### config.mk
export PLATFORM = ihp-sg13g2
export DESIGN_NAME = instruction_execute
export DESIGN_NICKNAME = d
export VERILOG_FILES = /design/src/rtl/instruction_execute.sv
export SDC_FILE = /design/constraint.sdc
export NUM_CORES = 1
export LEC_CHECK = 0
export ABC_AREA = 1
export BUFFER_PORTS_ARGS = -buffer_cell sg13g2_buf_4
export CAP_MARGIN = 15
export CORE_MARGIN = 35
export CORE_UTILIZATION = 45
export CTS_CLUSTER_SIZE = 7
export DETAILED_ROUTE_END_ITERATION = 8
export PLACE_DENSITY = 0.76
export REMOVE_ABC_BUFFERS = 1
export SLEW_MARGIN = 20
export SYNTH_ARGS = -nofsm -noshare
export SYNTH_HDL_FRONTEND = slang
export SYNTH_SLANG_ARGS = --single-unit
### constraint.sdc
create_clock -name clk -period 2.15 [get_ports clk]
set_input_delay 0.1075 -clock clk [delete_from_list [all_inputs] [get_ports clk]]
set_output_delay 0.1075 -clock clk [all_outputs]
set_load 0.01 [all_outputs]
### src/rtl/instruction_execute.sv
// instruction_execute: execute stage of the 3-bit chronospatial CPU.
//
// Retires the instruction presented by fetch (opcode/operand at address
// instr_ptr_if_reg), owns registers A/B/C and drives the fetch address.
// Fetch runs one instruction ahead of execute, so instr_ptr normally leads
// instr_ptr_if_reg by two. A taken jump loads instr_ptr with the target and
// squashes the single wrong-path instruction that is already in fetch.
//
// Ports:
//   clk, rst_n              clock, asynchronous active-low reset
//   start                   pulse: load init_a/b/c and begin a run (IDLE/DONE only)
//   init_a/b/c              initial register values
//   opcode, operand         instruction from fetch
//   instr_ptr_if_reg        address of the instruction held by fetch
//   instr_ptr               registered fetch address
//   halt                    freezes fetch (not running, or output stalled)
//   out_data/out_valid      output value and its valid flag
//   out_ready               consumer accepts out_data
//   busy, done, err         run status; err is sticky until the next start
//   reg_a/reg_b/reg_c       architectural registers
//   steps                   instructions retired in this run
module instruction_execute #(
  parameter int REG_W     = 32,
  parameter int MAX_STEPS = 65535
) (
  input  logic             clk,
  input  logic             rst_n,
  input  logic             start,
  input  logic [REG_W-1:0] init_a,
  input  logic [REG_W-1:0] init_b,
  input  logic [REG_W-1:0] init_c,
  input  logic [2:0]       opcode,
  input  logic [2:0]       operand,
  input  logic [3:0]       instr_ptr_if_reg,
  output logic [3:0]       instr_ptr,
  output logic             halt,
  output logic [2:0]       out_data,
  output logic             out_valid,
  input  logic             out_ready,
  output logic             busy,
  output logic             done,
  output logic             err,
  output logic [REG_W-1:0] reg_a,
  output logic [REG_W-1:0] reg_b,
  output logic [REG_W-1:0] reg_c,
  output logic [15:0]      steps
);

  typedef enum logic [1:0] {IDLE = 2'd0, RUN = 2'd1, DONE = 2'd2} state_t;

  localparam logic [REG_W-1:0] SHIFT_LIMIT = REG_W'(REG_W);
  localparam logic [15:0]      STEP_LIMIT  = 16'(MAX_STEPS);

  state_t           state;
  logic             squash;
  logic             stall;
  logic [REG_W-1:0] combo;
  logic             combo_bad;
  logic             uses_combo;
  logic             jump_taken;
  logic [15:0]      steps_next;

  // Logical right shift that saturates to zero for oversized amounts.
  function automatic logic [REG_W-1:0] shr(input logic [REG_W-1:0] x,
                                           input logic [REG_W-1:0] amt);
    if (amt >= SHIFT_LIMIT) begin
      return {REG_W{1'b0}};
    end else begin
      return x >> amt;
    end
  endfunction

  assign stall      = out_valid & ~out_ready;
  assign halt       = (state != RUN) | stall;
  assign busy       = (state == RUN);
  assign done       = (state == DONE);
  assign jump_taken = (opcode == 3'd3) && (reg_a != {REG_W{1'b0}});
  assign steps_next = steps + 16'd1;

  // Combo operand decode; operand 7 is reserved and flags an error.
  always_comb begin
    combo     = {REG_W{1'b0}};
    combo_bad = 1'b0;
    case (operand)
      3'd4:    combo = reg_a;
      3'd5:    combo = reg_b;
      3'd6:    combo = reg_c;
      3'd7:    combo_bad = 1'b1;
      default: combo = REG_W'(operand);
    endcase
  end

  // Only adv, bst, out, bdv and cdv interpret the operand as a combo operand.
  always_comb begin
    case (opcode)
      3'd0, 3'd2, 3'd5, 3'd6, 3'd7: uses_combo = 1'b1;
      default:                      uses_combo = 1'b0;
    endcase
  end

  // Run-control FSM, register file, instruction pointer and output handshake.
  always_ff @(posedge clk or negedge rst_n) begin
    if (!rst_n) begin
      state     <= IDLE;
      squash    <= 1'b0;
      instr_ptr <= 4'd0;
      out_data  <= 3'd0;
      out_valid <= 1'b0;
      err       <= 1'b0;
      reg_a     <= {REG_W{1'b0}};
      reg_b     <= {REG_W{1'b0}};
      reg_c     <= {REG_W{1'b0}};
      steps     <= 16'd0;
    end else begin
      // An accepted output drops valid; a retiring out below overrides this.
      if (out_valid && out_ready) begin
        out_valid <= 1'b0;
      end
      case (state)
        IDLE, DONE: begin
          if (start && !out_valid) begin
            reg_a     <= init_a;
            reg_b     <= init_b;
            reg_c     <= init_c;
            instr_ptr <= 4'd0;
            steps     <= 16'd0;
            err       <= 1'b0;
            squash    <= 1'b1;   // fetch still holds a stale instruction
            state     <= RUN;
          end
        end
        RUN: begin
          if (stall) begin
            // hold everything until the consumer takes the pending output
          end else if (squash) begin
            instr_ptr <= instr_ptr + 4'd2;
            squash    <= 1'b0;
          end else if (uses_combo && combo_bad) begin
            state <= DONE;
            err   <= 1'b1;
          end else if (jump_taken && operand[0]) begin
            state <= DONE;
            err   <= 1'b1;
          end else begin
            steps     <= steps_next;
            instr_ptr <= instr_ptr + 4'd2;
            case (opcode)
              3'd0: reg_a <= shr(reg_a, combo);
              3'd1: reg_b <= reg_b ^ REG_W'(operand);
              3'd2: reg_b <= REG_W'(combo[2:0]);
              3'd3: begin
                if (jump_taken) begin
                  instr_ptr <= {1'b0, operand};
                  squash    <= 1'b1;
                end
              end
              3'd4: reg_b <= reg_b ^ reg_c;
              3'd5: begin
                out_data  <= combo[2:0];
                out_valid <= 1'b1;
              end
              3'd6: reg_b <= shr(reg_a, combo);
              3'd7: reg_c <= shr(reg_a, combo);
              default: reg_a <= reg_a;
            endcase
            if (steps_next == STEP_LIMIT) begin
              state <= DONE;
              err   <= 1'b1;
            end else if ((instr_ptr_if_reg == 4'd14) && !jump_taken) begin
              state <= DONE;
            end
          end
        end
        default: state <= IDLE;
      endcase
    end
  end

endmodule

Word level (Yosys, flattened, before mapping) --
Cells that the tools add are included.
Operators by class: $add $sub $neg 2, order comparisons 1, equality and inequality tests 28, shifts and indexed selects 1, mux-type cells 69, bitwise logic cells 9, reductions and logical operators 23
Operator list (count):
- $mux 32 | 18
- $pmux 32 s4 | 2
- $pmux 32 s2 | 3
- $mux 16 | 5
- $ge 32x6->1 const B | 1
- $pmux 16 s2 | 1
- $reduce_bool 32->1 | 1
- $shr 32x32->32 | 1
- $xor 32x3->32 | 1
- $xor 32x32->32 | 1
- $mux 4 | 7
- $eq 3x3->1 const B | 8
- $mux 1 | 22
- $reduce_and 7->1 | 3
- $add 16x1->16 const B | 1
- $eq 16x16->1 const B | 1
- $mux 2 | 7
- $reduce_and 6->1 | 2
- $ne 2x2->1 const B | 5
- $ne 5x1->1 const B | 2
- $reduce_and 5->1 | 2
- $pmux 4 s2 | 1
- $eq 3x2->1 const B | 2
- $logic_and 1x1->1 | 6
- 21 further kinds | 30
Storage, ports and cells: register bits after elaboration 124, input bits 110

Longest topological paths before layout --
Gate-level depths: netlist of run 1.
depth in word-level cells 11, depth in mapped cells 23, gate-level depth less buffers 21

Worst setup path before layout of run 1 --
No wires, ideal clock.
kind register -> register, start point reg reg_a[22], end point reg reg_b[6], data arrival time 1.460 ns, slack 0.566 ns, cell stages (with the launch flop) 19, buffers on the path 2, clock period less this slack 1.584 ns, cells stage by stage dfrbpq_1 -> nor2_2 -> nand2_1 -> nor2b_2 -> nand2_2 -> nor2_2 -> nor2b_1 -> nor2_2 -> nand2_1 -> buf_8 -> inv_4 -> buf_8 -> nand2_1 -> o21ai_1 -> a21o_1 -> o21ai_1 -> o21ai_1 -> nand2_1 -> a21oi_1
On the way: longest elaborated chain between the ends 9
Ends and longest elaborated chain:
- start, declared | line 43 | output logic [REG_W-1:0] reg_a,
- start signal, assigned | line 110 | reg_a <= {REG_W{1'b0}};
- start signal, assigned | line 122 | reg_a <= init_a;
- start signal, assigned | line 148 | 3'd0: reg_a <= shr(reg_a, combo);
- $pmux 32 s4 | line 84 | case (operand)
- $ge 32x6->1 / $shr 32x32->32 (equally long branches) | line 66, 69
- $mux 32 | line 66 | if (amt >= SHIFT_LIMIT) begin
- $pmux 32 s4 | line 147 | case (opcode)
- $mux 32 | line 141 | end else if (jump_taken && operand[0]) begin
- $mux 32 | line 138 | end else if (uses_combo && combo_bad) begin
- $mux 32 | line 135 | end else if (squash) begin
- $mux 32 | line 133 | if (stall) begin
- $pmux 32 s2 | line 119 | case (state)
- end signal, assigned | line 123 | reg_b <= init_b;
- end signal, assigned | line 149 | 3'd1: reg_b <= reg_b ^ REG_W'(operand);
- end signal, assigned | line 150 | 3'd2: reg_b <= REG_W'(combo[2:0]);
- end, declared | line 44 | output logic [REG_W-1:0] reg_b,
Several ways; a longest one is shown, not always the timed one. The select of a mux whose other input is x is not followed. A chain may end at the register's enable or synchronous reset.

Worst setup path in the final report of run 1 --
start point reg reg_a[27], end point reg reg_b[9]
The elaborated chain is that of the path after synthesis.

==> results of run 1 <==
-- layout make-up --
cell class	instances	area, sq um	area share (%)
multi-input combinational	895	8402	35.39
timing repair buffer	577	6955	29.29
sequential	124	6102	25.70
clock buffer	49	1504	6.335
inverter	134	760.2	3.202
clock inverter	4	21.77	0.09169
-- flip-flops by register name, summed over array words and instances (netlist names) --
name	count
reg_b	32
out_data	3
squash	1
err	1
instr_ptr	4
state	2
steps	16
reg_c	32
reg_a	32
out_valid	1
-- power by group --
group,switching (mW),internal (mW)
clock network,0.934,2.21
registers,0.609,4.65
logic,4.22,3.06
-- tightest hold or removal path: cells and delay by family --
family	cells	cell delay, ns
simple gates	3	0.21
buf+inv	1	0.06
-- worst max path at each step --
stage	startpoint	end	slack, ns	cells past startpoint
2_1_floorplan	state[0]	reg_c[4]	-1.34	8
6_report	reg_a[27]	reg_b[9]	0.04	19
3_5_place_dp	reg_b[23]	reg_c[1]	-0.005	15
3_3_place_gp	reg_b[25]	reg_b[6]	0.03	16
4_1_cts	reg_c[12]	reg_c[15]	0.006	19
5_1_grt	reg_c[15]	reg_c[12]	-0.09	19
-- cells in the mapped netlist --
cell type	number	share of area [%]
xor2_1	30	2.7
nor2_1	84	3.8
nor4_1	3	0.20
inv_1	122	4.2
inv_4	2	0.14
buf_1	42	1.9
inv_2	10	0.45
nand3_1	158	9.0
nor2b_1	16	0.91
and3_1	8	0.64
buf_4	13	1.2
a22oi_1	75	5.1
nor3_2	3	0.31
a21oi_1	135	7.7
buf_2	17	0.97
or2_1	1	0.057
and2_1	2	0.11
buf_8	9	1.3
o21ai_1	47	2.7
a21o_1	7	0.56
mux2_1	2	0.23
nor3_1	21	1.2
dfrbpq_1	124	38
nand3b_1	3	0.24
nor2_2	18	1.2
a221oi_1	26	2.4
nand4_1	27	1.8
nand2b_1	19	1.1
nand2_1	201	9.1
xnor2_1	3	0.27
nor2b_2	1	0.080
nand2_2	5	0.34
-- what timing repair did --
action,CTS,global route
hold buffers,92,0
resized for setup,0,59
endpoints found under the hold margin,93,0
setup buffers,0,10
setup endpoints to repair,0,95
-- kinds of logic (layout without fill, tap and decap cells) --
family,Yosys count,in the layout
simple gates,570,570
xor+xnor,33,33
flops,124,124
mux,2,2
compound gates,290,290
buf+inv,215,764
-- metal layers --
layer / global-route usage (%) / vias up / routed length (um)
Metal3: 19.07 / 532 / 27600
Metal4: 0.1685 / 15 / 3405
Metal5: 0 / - / 134
Metal1: - / 5426 / -
Metal2: 25.56 / 5366 / 26060
-- cell usage in the layout, fill, tap and decap left out, types with 41 or more instances in the layout --
cell,instances
inv_1,125
nor2_1,71
buf_8,41
o21ai_1,47
a21oi_1,133
dfrbpq_1,109
a22oi_1,75
nand3_1,158
nand2_1,186
dlygate4sd3_1,92
buf_4,241
buf_1,207
-- stage by stage --
| stage | hold WS (ns) | std cells | cell area [sq um] |
|---|---|---|---|
| 5_1_grt | 0.02246 | 1783 | 23750 |
| 4_1_cts | 0.01116 | 1773 | 23450 |
| 3_3_place_gp | 0.2714 | 1628 | 20420 |
| 6_report | 0.03899 | 1783 | 23750 |
| 2_1_floorplan | 0.2045 | 1153 | 15100 |
| 3_5_place_dp | 0.2748 | 1628 | 20420 |
==> results.sh, run 1 <==
export IMPL_r2r_slack_ns=0.04
export IMPL_post_route_period_util_pct=97.92
export IMPL_n_antenna_cell=0
export IMPL_grt_pass1_vias=11050
export IMPL_crit_required_ns=2.39
export IMPL_hp_class="in2reg"
export IMPL_cp_slowest_stage_delay_ns=0.21
export IMPL_min_path_cells=4
export IMPL_numCtsBuffers=49
export IMPL_clock_path_buffers=3
export IMPL_synth_mux_area_share_pct=0.2274
export IMPL_p_leak_nw=900.0
export IMPL_dp_final_hpwl_um=45130
export IMPL_place_gp_congestion=0.5988
export IMPL_antenna_found_initial=0
export IMPL_fmax_mhz=475.0
export IMPL_worst_pin_slew_ns=0.3660
export IMPL_ys_types=32
export IMPL_violations="fanout limit"
export IMPL_pwr_density_cell_nw_per_um2=660.6
export IMPL_final_core_util_pct=68.13
export IMPL_fillers=1702
export IMPL_relSlewSlack_pct=85.41
export IMPL_setup_slack_ns=0.04483
export IMPL_synthSimpleGateAreaFrac_pct=30.18
export IMPL_synth_comb_area_leader="simple AND/OR/NAND/NOR gates"
export IMPL_timing_critical_path_to_type="register"
export IMPL_slew_viol_final=0
export IMPL_grt_total_usage_pct=11.05
export IMPL_hold_end="reg_c[6]"
export IMPL_setup_viol=0
export IMPL_pre_cts_ws_ns=-0.004625
export IMPL_arrival_ns=2.34
export IMPL_drc=0
export IMPL_avgSynthCellArea_sq_um=12.93
export IMPL_synth_warnings=1
export IMPL_grt_max_degree=17
export IMPL_die_h_um=258.3
export IMPL_cp_slowest_cell="dfrbpq_1"
export IMPL_netlist_area_sq_um=15960
export IMPL_wire_per_inst_um=32.08
export IMPL_finClkSkew_ns=0.01232
export IMPL_avgViaCountPerCell=6.360
export IMPL_synth_xor_area_share_pct=3.002
export IMPL_clk_latency_ns=0.38
export IMPL_htreeDepth=5
export IMPL_vdd_ir_drop_max_uv=12060
export IMPL_crit_family="simple AND/OR/NAND/NOR gates"
export IMPL_hold_start="init_c[6]"
export IMPL_layout_min_cycle_time_ns=2.105
export IMPL_io_pins=234
export IMPL_area_delta_synth_final_pct=48.80
export IMPL_setup_tns_ns=0
export IMPL_synth_compound_area_share_pct=18.37
export IMPL_clk_pin_slew_ns=0.03
export IMPL_first_pass_iters=4
export IMPL_die_w_um=258.3
export IMPL_finalHoldViolations=0
export IMPL_layout_drive_gt1_share_pct=23.33
export IMPL_design_power_total_mw=15.69
export IMPL_ff2ff_path_depth=19
export IMPL_ys_ff_latch=124
export IMPL_cts_sinks=124
export IMPL_max_cap_violations=0
export IMPL_num_rows=49
export IMPL_initial_utilization_pct=45.79
export IMPL_path_max_fanout=8
export IMPL_drv_fanout=1
export IMPL_grt_pass1_wl_um=82710
export IMPL_worstPathCellList="inv_1, nand2_2, nor2_2, nand2_2, nor2_2, nor2b_1, nor2_2, buf_8, buf_8, nand4_1, buf_1, nand3_1, nand3_1, buf_1, nand2_1, a21oi_1, nand2b_1, nand3_1, a22oi_1"
export IMPL_cts_root_buf="buf_8"
export IMPL_port_buffers=233
export IMPL_yosysSeqAreaShare_pct=38.07
export IMPL_drtIter0Drc=967
export IMPL_tap_cells=0
export IMPL_status="finished, violations left"
export IMPL_r2r_end="reg_b[9]"
export IMPL_criticalPathCategory="reg2reg"
export IMPL_die_area_sq_um=66720
export IMPL_nNetsFinal=1891
export IMPL_ant_nets=0
export IMPL_synthCells=1234
export IMPL_num_vias=11340
export IMPL_core_sq_um=34850
export IMPL_r2r_start="reg_a[27]"
export IMPL_rsz0062_at_grt="true"
export IMPL_cp_start_kind="register"
export IMPL_cts_tree="built"
export IMPL_routed_wirelength_um=57210
export IMPL_grt_overflow=0
export IMPL_worst_path_buf_inv=5
Note: power is estimated with default switching activity, not from simulation.
==> run 2, diff against run 1 <==
--- a/config.mk
+++ b/config.mk
@@ -6,7 +6,7 @@
 export NUM_CORES = 1
 export LEC_CHECK = 0
 export ABC_AREA = 1
-export BUFFER_PORTS_ARGS = -buffer_cell sg13g2_buf_4
+export BUFFER_PORTS_ARGS = -buffer_cell sg13g2_buf_2
 export CAP_MARGIN = 15
 export CORE_MARGIN = 35
 export CORE_UTILIZATION = 45
==> results.sh, run 2 (synthesis results as in run 1) <==
export IMPL_n_antenna_cell=0
export IMPL_port_buffers=233
export IMPL_cp_start_kind="register"
export IMPL_setup_tns_ns=0
export IMPL_numCtsBuffers=49
export IMPL_dp_final_hpwl_um=44850
export IMPL_p_leak_nw=937.5
export IMPL_drv_fanout=1
export IMPL_cts_root_buf="buf_8"
export IMPL_fmax_mhz=485.8
export IMPL_pre_cts_ws_ns=-0.1079
export IMPL_relSlewSlack_pct=78.81
export IMPL_holdWs_ns=0.02490
export IMPL_largest_registers="reg_a (32), reg_b (32), reg_c (32)"
export IMPL_r2r_start="reg_c[30]"
export IMPL_pwr_density_cell_nw_per_um2=678.6
export IMPL_max_cap_violations=0
export IMPL_grt_total_usage_pct=10.73
export IMPL_grt_pass1_vias=10750
export IMPL_die_w_um=258.3
export IMPL_final_cell_mix="buf_2 (256), buf_1 (203), nand2_1 (184)"
export IMPL_grt_overflow=0
export IMPL_final_common_cell="buf_2"
export IMPL_setup_viol=0
export IMPL_wire_per_inst_um=32.09
export IMPL_setup_slack_ns=0.09143
export IMPL_r2r_slack_ns=0.09
export IMPL_timing_critical_path_to_type="register"
export IMPL_path_max_fanout=3
export IMPL_htreeDepth=5
export IMPL_finalHoldViolations=0
export IMPL_drtIter0Drc=889
export IMPL_pwr_share_comb_pct=44.3
export IMPL_criticalPathCategory="reg2reg"
export IMPL_die_area_sq_um=66720
export IMPL_rsz0062_at_grt="true"
export IMPL_fin_area_sq_um=22460
export IMPL_place_gp_congestion=0.6013
export IMPL_antenna_found_initial=0
export IMPL_ant_nets=0
export IMPL_num_rows=49
export IMPL_worst_pin_slew_ns=0.5313
export IMPL_tap_cells=0
export IMPL_arrival_ns=2.30
export IMPL_avgViaCountPerCell=6.376
export IMPL_cts_tree="built"
export IMPL_num_vias=11290
export IMPL_status="finished, violations left"
export IMPL_clk_pin_slew_ns=0.03
export IMPL_io_pins=234
export IMPL_layout_min_cycle_time_ns=2.059
export IMPL_violations="fanout limit"
export IMPL_intPower_mw=9.494
export IMPL_layout_drive_gt1_share_pct=24.96
export IMPL_grt_max_degree=17
export IMPL_first_pass_iters=5
export IMPL_initial_utilization_pct=45.79
export IMPL_cts_sinks=124
export IMPL_drc=0
export IMPL_crit_required_ns=2.39
export IMPL_clock_power_share_pct=20.6
export IMPL_placed_cell_area_sq_um=18890
export IMPL_hold_end="reg_b[24]"
export IMPL_routed_wirelength_um=56830
export IMPL_min_path_cells=3
export IMPL_finClkSkew_ns=0.01108
export IMPL_nNetsFinal=1879
export IMPL_core_sq_um=34850
export IMPL_instances_no_fill=1771
export IMPL_switchingPower_mw=5.746
export IMPL_clock_path_buffers=3
export IMPL_dp_cells=1596
export IMPL_vdd_ir_drop_max_uv=31620
export IMPL_hp_class="in2reg"
export IMPL_hold_start="init_b[24]"
export IMPL_r2r_end="reg_a[10]"
export IMPL_design_power_total_mw=15.24
export IMPL_seqPwrFrac_pct=35.1
export IMPL_grt_pass1_wl_um=80510
export IMPL_slew_viol_final=0
export IMPL_swShare_pct=37.70
export IMPL_die_h_um=258.3
export IMPL_area_delta_synth_final_pct=40.74
export IMPL_ff2ff_path_depth=19
export IMPL_clk_latency_ns=0.37
export IMPL_final_core_util_pct=64.44
export IMPL_post_route_period_util_pct=95.75
run 2: final cells by class:
class	instances	area, sq um
inverter	134	763.9
fill	1817	12390
multi-input combinational	895	8453
sequential	124	6136
clock buffer	49	1504
clock inverter	4	21.77
timing repair buffer	565	5579
run 2: per-layer routing:
| metal | wire length, um | vias up | track usage [%] |
|---|---|---|---|
| Metal1 | - | 5405 | - |
| Metal2 | 25610 | 5268 | 24.60 |
| Metal3 | 27150 | 601 | 18.57 |
| Metal4 | 3947 | 18 | 0.3499 |
| Metal5 | 117 | - | 0 |
run 2: timing repair:
action,4_1_cts,5_1_grt
resized for setup,5,96
hold buffers,90,0
pin swaps,1,37
setup buffers,0,32
setup endpoints to repair,51,97
endpoints found under the hold margin,91,0
run 2: worst max-delay path, stage by stage (launching register included):
cell and delay, ns:
dfrbpq_2 0.19, nor2_2 0.08, nand2_1 0.07, nor2_2 0.10
nand2_2 0.08, nor2_2 0.07, nor2b_2 0.04, nor2_2 0.10
nand2_2 0.09, buf_1 0.09, buf_1 0.08, nor2_1 0.10
nand2_1 0.10, nand3_1 0.08, nand3_1 0.12, a21oi_1 0.13
nor2_1 0.06, o21ai_1 0.10, nand2_1 0.14, a22oi_1 0.11
run 2: worst max-delay path by stage:
stage	cells past startpoint	to	startpoint	slack, ns
finish	19	reg_a[10]	reg_c[30]	0.09
global route	18	reg_b[13]	reg_c[30]	-0.02
CTS	15	reg_b[15]	reg_b[6]	0.0009
detailed placement	15	reg_b[15]	reg_b[26]	-0.11
global placement	15	reg_b[15]	reg_b[26]	-0.03
floorplan	8	reg_c[4]	state[0]	-1.34
run 2: power groups by stage:
stage,registers (mW),clock network [mW],logic [mW]
after floorplan,5.38,0,3.17
after detailed placement,5.30,0,6.19
after global placement,5.27,0,6.10
after global routing,5.43,3.27,7.38
after CTS,5.28,3.15,6.34
final,5.35,3.14,6.75
==> run 3, diff against run 2 <==
--- a/config.mk
+++ b/config.mk
@@ -13,7 +13,6 @@
 export CTS_CLUSTER_SIZE = 7
 export DETAILED_ROUTE_END_ITERATION = 8
 export PLACE_DENSITY = 0.76
-export REMOVE_ABC_BUFFERS = 1
 export SLEW_MARGIN = 20
 export SYNTH_ARGS = -nofsm -noshare
 export SYNTH_HDL_FRONTEND = slang
==> results.sh, run 3 (synthesis results as in run 1) <==
export IMPL_area_delta_synth_final_pct=38.91
export IMPL_crit_required_ns=2.39
export IMPL_arrival_ns=2.35
export IMPL_worst_pin_slew_ns=0.4618
export IMPL_pwr_share_comb_pct=44.2
export IMPL_drtIter0Drc=950
export IMPL_pwr_density_cell_nw_per_um2=688.1
export IMPL_fin_area_sq_um=22170
export IMPL_layout_min_cycle_time_ns=2.111
export IMPL_num_rows=49
export IMPL_cp_slowest_cell="nand4_1"
export IMPL_port_buffers=233
export IMPL_antenna_found_initial=0
export IMPL_dp_final_hpwl_um=45190
export IMPL_layout_drive_gt1_share_pct=23.71
export IMPL_grt_max_degree=17
export IMPL_syn_nets=1344
export IMPL_seqPwrFrac_pct=35.0
export IMPL_cts_root_buf="buf_8"
export IMPL_first_pass_iters=5
export IMPL_timing_critical_path_to_type="register"
export IMPL_io_pins=234
export IMPL_grt_pass1_vias=10820
export IMPL_grt_overflow=0
export IMPL_final_common_cell="buf_2"
export IMPL_vdd_ir_drop_max_uv=40550
export IMPL_cp_start_kind="register"
export IMPL_largest_registers="reg_a (32), reg_b (32), reg_c (32)"
export IMPL_placed_cell_area_sq_um=18960
export IMPL_rsz0062_at_grt="true"
export IMPL_place_gp_congestion=0.6055
export IMPL_criticalPathCategory="reg2reg"
export IMPL_grt_total_usage_pct=11.11
export IMPL_die_area_sq_um=66720
export IMPL_violations="fanout limit"
export IMPL_cts_tree="built"
export IMPL_clk_pin_slew_ns=0.03
export IMPL_path_max_fanout=7
export IMPL_p_leak_nw=950.1
export IMPL_design_power_total_mw=15.25
export IMPL_setup_viol=0
export IMPL_num_vias=11360
export IMPL_initial_utilization_pct=45.79
export IMPL_numCtsBuffers=49
export IMPL_clock_path_buffers=3
export IMPL_htreeDepth=5
export IMPL_cts_sinks=124
export IMPL_swShare_pct=38.01
export IMPL_core_sq_um=34850
export IMPL_final_cell_mix="buf_2 (259), buf_1 (197), nand2_1 (180)"
export IMPL_intPower_mw=9.455
export IMPL_tap_cells=0
export IMPL_switchingPower_mw=5.797
export IMPL_nNetsFinal=1867
export IMPL_finClkSkew_ns=0.009839
export IMPL_die_w_um=258.3
export IMPL_routed_wirelength_um=58310
export IMPL_max_cap_violations=0
export IMPL_wl_metal2_um=26670
export IMPL_finalHoldViolations=0
export IMPL_clock_power_share_pct=20.8
export IMPL_drv_fanout=1
export IMPL_hp_class="in2reg"
export IMPL_post_route_period_util_pct=98.16
export IMPL_worstPathCellList="nor2_1, nand2_1, nor2_2, nand2_2, nor2_2, nor2b_1, nor2_2, buf_2, buf_4, nand4_1, nand3_1, buf_1, nand3_1, nand2_1, nand3_1, buf_1, a22oi_1"
export IMPL_status="finished, violations left"
export IMPL_avgViaCountPerCell=6.460
export IMPL_wire_per_inst_um=33.15
export IMPL_r2r_slack_ns=0.04
export IMPL_instances_no_fill=1759
export IMPL_clk_latency_ns=0.38
export IMPL_n_antenna_cell=0
export IMPL_slew_viol_final=0
export IMPL_wl_metal4_um=5204
export IMPL_grt_pass1_wl_um=82200
export IMPL_setup_tns_ns=0
export IMPL_fmax_mhz=473.8
export IMPL_ant_nets=0
export IMPL_wl_metal3_um=26330
export IMPL_relSlewSlack_pct=81.58
export IMPL_dp_cells=1611
export IMPL_die_h_um=258.3
export IMPL_final_core_util_pct=63.60
export IMPL_drc=0
export IMPL_cp_slowest_stage_delay_ns=0.20
run 3: cell types whose count changed in the layout (fill, tap and decap cells not counted), moves of 4 or more:
cell           delta
dfrbpq_1         +18
buf_1             -6
dfrbpq_2         -18
nor2_2            -7
buf_8             -6
dlygate4sd3_1     -7
buf_4             +4
nand2_2           +4
nor2_1            +7
nand2_1           -4
run 3: stage by stage:
step                      hold slack, ns  setup slack [ns]
after floorplan                   0.2045            0.5662
after global placement            0.2652          -0.02037
after detailed placement          0.2674          -0.02831
after CTS                       0.001600           0.02840
after global routing            0.001782          -0.08387
final                            0.02241           0.03947
run 3: worst paths after layout:
path / startpoint / end / cells past startpoint
max in group asynchronous: rst_n / out_data[1] / 4
hold reg to reg: instr_ptr[0] / instr_ptr[0] / 1
setup reg to reg: reg_c[14] / reg_c[24] / 17
setup / recovery: reg_c[14] / reg_c[24] / 17
min in group asynchronous: rst_n / reg_c[16] / 2
hold / removal: init_b[28] / reg_b[28] / 3
run 3: critical path: cells and delay by family, from the launching register on:
kind	cells	cell delay, ns
simple gates	12	1.21
compound gates	1	0.10
buf+inv	4	0.47
flops	1	0.18
run 3: timing repair:
action	in CTS	in global routing
endpoints found under the setup margin	28	95
hold buffers	81	2
resized for setup	5	69
setup buffers	0	12
hold endpoints to repair	81	2
pin swaps	0	37
run 3: cell type report:
class	instances	area, sq um
Timing Repair Buffer	553	5365
Clock buffer	49	1504
Sequential cell	124	6104
Fill cell	1837	12680
Multi-Input combinational cell	895	8402
Inverter	134	769.3
Clock inverter	4	21.77
run 3: power by group through the flow:
stage / clock [mW] / combinational (mW) / sequential [mW]
5_1_grt: 3.28 / 7.34 / 5.44
2_1_floorplan: 0 / 3.36 / 5.39
3_3_place_gp: 0 / 6.13 / 5.28
6_report: 3.17 / 6.74 / 5.35
3_5_place_dp: 0 / 6.24 / 5.30
4_1_cts: 3.14 / 6.41 / 5.29
run 3: per-layer routing:
metal | up-vias | part of all wire (%) | GRT usage (%)
Metal1 | 5382 | - | -
Metal2 | 5250 | 46 | 26.22
Metal3 | 718 | 45 | 17.98
Metal4 | 13 | 8.9 | 1.140
Metal5 | - | 0.16 | 0.01563
